**src/rtl/regfile32.sv**
```systemverilog
// regfile32: 31 x WIDTH register file, R0 hardwired to zero, two combinational read ports, wrapping write counter.
// Define REGFILE32_BYPASS_EN to forward same-cycle write data onto matching read ports.
module regfile32 #(
    parameter int WIDTH = 32
) (
    input  logic             Clk,
    input  logic             Rst,
    input  logic             We,
    input  logic [4:0]       Wn,
    input  logic [WIDTH-1:0] D,
    input  logic [4:0]       Rna,
    input  logic [4:0]       Rnb,
    output logic [WIDTH-1:0] Qa,
    output logic [WIDTH-1:0] Qb,
    output logic [7:0]       Wcnt
);
    logic [31:0]      sel;
    logic [WIDTH-1:0] rd [0:31];
    logic             commit;

    assign sel    = We ? (32'd1 << Wn) : 32'd0;
    assign commit = |sel[31:1];
    assign rd[0]  = '0;

    for (genvar r = 1; r < 32; r++) begin : g_reg
        logic [WIDTH-1:0] q;
        always_ff @(posedge Clk or posedge Rst)
            if (Rst)
                q <= '0;
            else if (sel[r])
                q <= D;
        assign rd[r] = q;
    end

    always_ff @(posedge Clk or posedge Rst)
        if (Rst)
            Wcnt <= '0;
        else if (commit)
            Wcnt <= Wcnt + 8'd1;

    // Reads are forced to zero during reset so a pending write can never leak through.
`ifdef REGFILE32_BYPASS_EN
    assign Qa = Rst ? '0 : (sel[Rna] && Rna != 5'd0) ? D : rd[Rna];
    assign Qb = Rst ? '0 : (sel[Rnb] && Rnb != 5'd0) ? D : rd[Rnb];
`else
    assign Qa = Rst ? '0 : rd[Rna];
    assign Qb = Rst ? '0 : rd[Rnb];
`endif
endmodule
```
**config.mk**
```make
export PLATFORM = asap7
export DESIGN_NAME = regfile32
export DESIGN_NICKNAME = d
export VERILOG_FILES = /design/src/rtl/regfile32.sv
export SDC_FILE = /design/constraint.sdc
export NUM_CORES = 2
export LEC_CHECK = 0
export ABC_AREA = 1
export BUFFER_PORTS_ARGS = -buffer_cell BUFx3_ASAP7_75t_R
export CAP_MARGIN = 25
export CORE_UTILIZATION = 23
export CORNER = WC
export CTS_BUF_LIST = BUFx2_ASAP7_75t_R BUFx4_ASAP7_75t_R BUFx8_ASAP7_75t_R
export DETAILED_ROUTE_END_ITERATION = 8
export GPL_TIMING_DRIVEN = 0
export HOLD_SLACK_MARGIN = 8.0
export RECOVER_POWER = 100
export SLEW_MARGIN = 5
export SYNTH_ARGS = -nofsm -noshare
export SYNTH_HDL_FRONTEND = slang
export SYNTH_SLANG_ARGS = --single-unit
```
**constraint.sdc**
```tcl
# times in ps, capacitances in fF
create_clock -name Clk -period 7280 [get_ports Clk]
set_input_delay 1456 -clock Clk [delete_from_list [all_inputs] [get_ports Clk]]
set_output_delay 1456 -clock Clk [all_outputs]
set_load 0.5 [all_outputs]
```
==> out/qor.csv <==
stage;metric;value;unit
floorplanning;rows;237;
clock_tree;htree_num_levels;4;
synthesis;synth-xor-area-share;0.00118;
synthesis;syn_area;948;µm²
clock_tree;clk_path_buf_depth;3;
synthesis;synth_compound_area_frac;0.425;
finish;fill_cells;18348;
global_routing;grt_util_all_layers;0.0968;
pwr;powerDensity;420;nW/µm²
finish;layout-drive-gt1-share;0.183;
timing;rsz0062_at_grt;false;
synthesis;synth_top_area_frac;0.400;
finish;diodes;0;
floorplanning;die_h;66.2;µm
placement;placed_area;1030;µm²
worst_setup_path;cp-end-kind;primary output;
synthesis;yosys.area_share.simple;0.112;
global_routing;grt_first_pass_wirelength;49200;µm
clock_tree;path_clk_slew;22;ps
placement;pre_cts_ws;3763;ps
synthesis;synth.avg_cell_area;0.138;µm²
finish;finalNetCount;8215;
clock_tree;cts.sinks;1000;
synthesis;synth.largest_area_cell;DFFASRHQNx1;
route;dr.first_iter.drc_count;1832;
run_status;status;finished with violations;
flow_run;max-cap-violations;0;
worst_setup_path;start_kind;input port;
timing;period_share;0.487;
worst_setup_path;critPathRequiredTime;5824;ps
worst_setup_path;cp_max_fo;10;
synthesis;yosysWarningCount;1;
route;routed_via_density;8.89;
worst_setup_path;crit_arrival;2087;ps
finish;utilization;0.257;
timing;hold_viol;0;
min_path;hold_class;reg -> reg;
timing;timing.fmax;0.282;GHz
worst_setup_path;worstSetupPathType;in -> out;
timing;min_period;3543;ps
global_routing;grt_max_degree;39;
placement;portBuffers;112;
floorplanning;io_pins;122;
synthesis;ys_seq_elements;1000;
floorplanning;die_x;66.2;µm
clock_tree;hold_buffers;0;
route;via_count;79673;
timing;layout_setup_ws;3737;ps
finish;layout_commonest_cell;AO21x1;
global_routing;grt_pass1_vias;63644;
timing;worst_hold_slack;108;ps
floorplanning;coreArea;4110;µm²
global_routing;grt_overflow_total;0;
clock_tree;cts.repair.resized;0;
synthesis;synth_seq_area_share;0.400;
route;wl;36900;µm
min_path;holdPathStages;2;
worst_setup_path;r2r_cells;8;
clock_tree;cts_setup_buffers;0;
route;drc;0;
timing;relSlewSlack;-0.135;
route;route.antenna.remaining_nets;0;
timing;finalClockSkew;3.76;ps
pwr;p_leak;9070;nW
clock_tree;clk_latency;161;ps
run_status;violations;max-slew violations;
finish;fin_area;1050;µm²
synthesis;synthTopCellsByArea;DFFASRHQNx1, AOI21x1, AO21x1, OAI21x1, NOR2x1;
route;wire_per_inst;4.12;µm
synthesis;yosys.area_share.adder;0;
clock_tree;cts.root.buffer_cell;BUFx8;
timing;drv_slew;29;
clock_tree;numCtsBuffers;134;
pwr;ir_drop;0.149;mV
synthesis;synth_comb_area_leader;compound AO/OA/AOI/OAI gates;
synthesis;syn_inst;6886;
route;firstDrtPassIters;5;
synthesis;ys_types;26;
placement;routabilityCongestion;0.654;
finish;area_growth;11.1;%
floorplanning;initial_utilization;0.231;
floorplanning;die-area;4380;µm²
placement;hpwl;29300;µm
timing;worst_pin_slew;363;ps
finish;final_cell_mix;AO21x1, AOI21x1, DFFASRHQNx1, TIEHIx1, BUFx2;
clock_tree;cts_tree;built;
timing;finalSetupViolCount;0;
## registers in the layout, summed over array words and instances, names as in the netlist
signal / count
Wcnt: 8
g.q: 992
## logic make-up (layout without fill, tap and decap cells)
| kind of cell | Yosys count | in the layout |
|---|---|---|
| XOR/XNOR | 7 | 7 |
| other | 1 | 1000 |
| flip-flops | 1000 | 1000 |
| AO/OA/AOI/OAI | 3897 | 3897 |
| buffers and inverters | 816 | 1184 |
| AND/OR/NAND/NOR | 1165 | 1165 |
## worst max-delay path: stages
cell,delay [ps]
BUFx3,36
INVx1,92
BUFx2,104
BUFx2,101
AO21x1,48
AOI21x1,17
OAI21x1,32
AOI21x1,29
OAI21x1,39
AOI21x1,49
BUFx2,50
## final timing paths
kind                                  from         endpoint  slack, ps
max reg2reg                        Wcnt[0]          Wcnt[7]       6866
min in group asynchronous              Rst  g_reg[30].q[25]       1527
max                                 Rnb[1]           Qb[28]       3737
min reg2reg                g_reg[12].q[17]  g_reg[12].q[17]        108
max in group asynchronous              Rst  g_reg[18].q[31]       4423
min                        g_reg[12].q[17]  g_reg[12].q[17]        108
## layer usage
metal / vias up / track usage / routed length, µm
M1: 25414 / - / -
M2: 46127 / 0.228 / 12900
M3: 7525 / 0.179 / 16400
M4: 593 / 0.0551 / 6670
M5: 14 / 0.0143 / 843
M6: 0 / 0.00110 / 47
M7: - / 0 / 0
## synth_stat cells
library cell	n
AO21x1	1593
AOI21x1	1258
DFFASRHQNx1	1000
NOR2x1	735
OAI21x1	652
BUFx2	618
OA21x2	393
NAND2x1	359
INVx1	85
BUFx3	82
NOR2x2	22
NAND3x1	16
BUFx4	13
AND3x1	11
NAND2x2	10
BUFx5	7
XOR2x2	7
INVx2	6
AND2x2	5
BUFx6f	4
NOR3x1	4
NOR3x2	2
AOI22x1	1
BUFx4f	1
NAND3x2	1
TIEHIx1	1
## power by group
group / switching [mW] / internal [mW] / leakage (nW)
Combinational: 0.0673 / 0.0603 / 5820
Sequential: 0.0353 / 0.157 / 2650
Clock: 0.0497 / 0.0637 / 595
## cell type report
cell class	instances	area [µm²]	area share
plain buffers	725	54.1	0.0513
clock buffers	201	31.3	0.0297
clock inverters	23	1.55	0.00147
inverters	91	4.05	0.00385
multi-input cells	5069	508	0.482
flip-flops and latches	1000	379	0.360
well taps	713	20.8	0.0197
tie cells	1000	43.7	0.0415
repair buffers	144	11.1	0.0105
## through the flow
step / cells / power, mW / TNS [ps]
2_1_floorplan: 7885 / 0.312 / 0
3_3_place_gp: 8710 / 0.341 / -808586
3_5_place_dp: 8742 / 0.330 / 0
4_1_cts: 8966 / 0.441 / 0
5_1_grt: 8966 / 0.453 / 0
6_report: 8966 / 0.443 / 0
(Power assumes the default switching activity.)
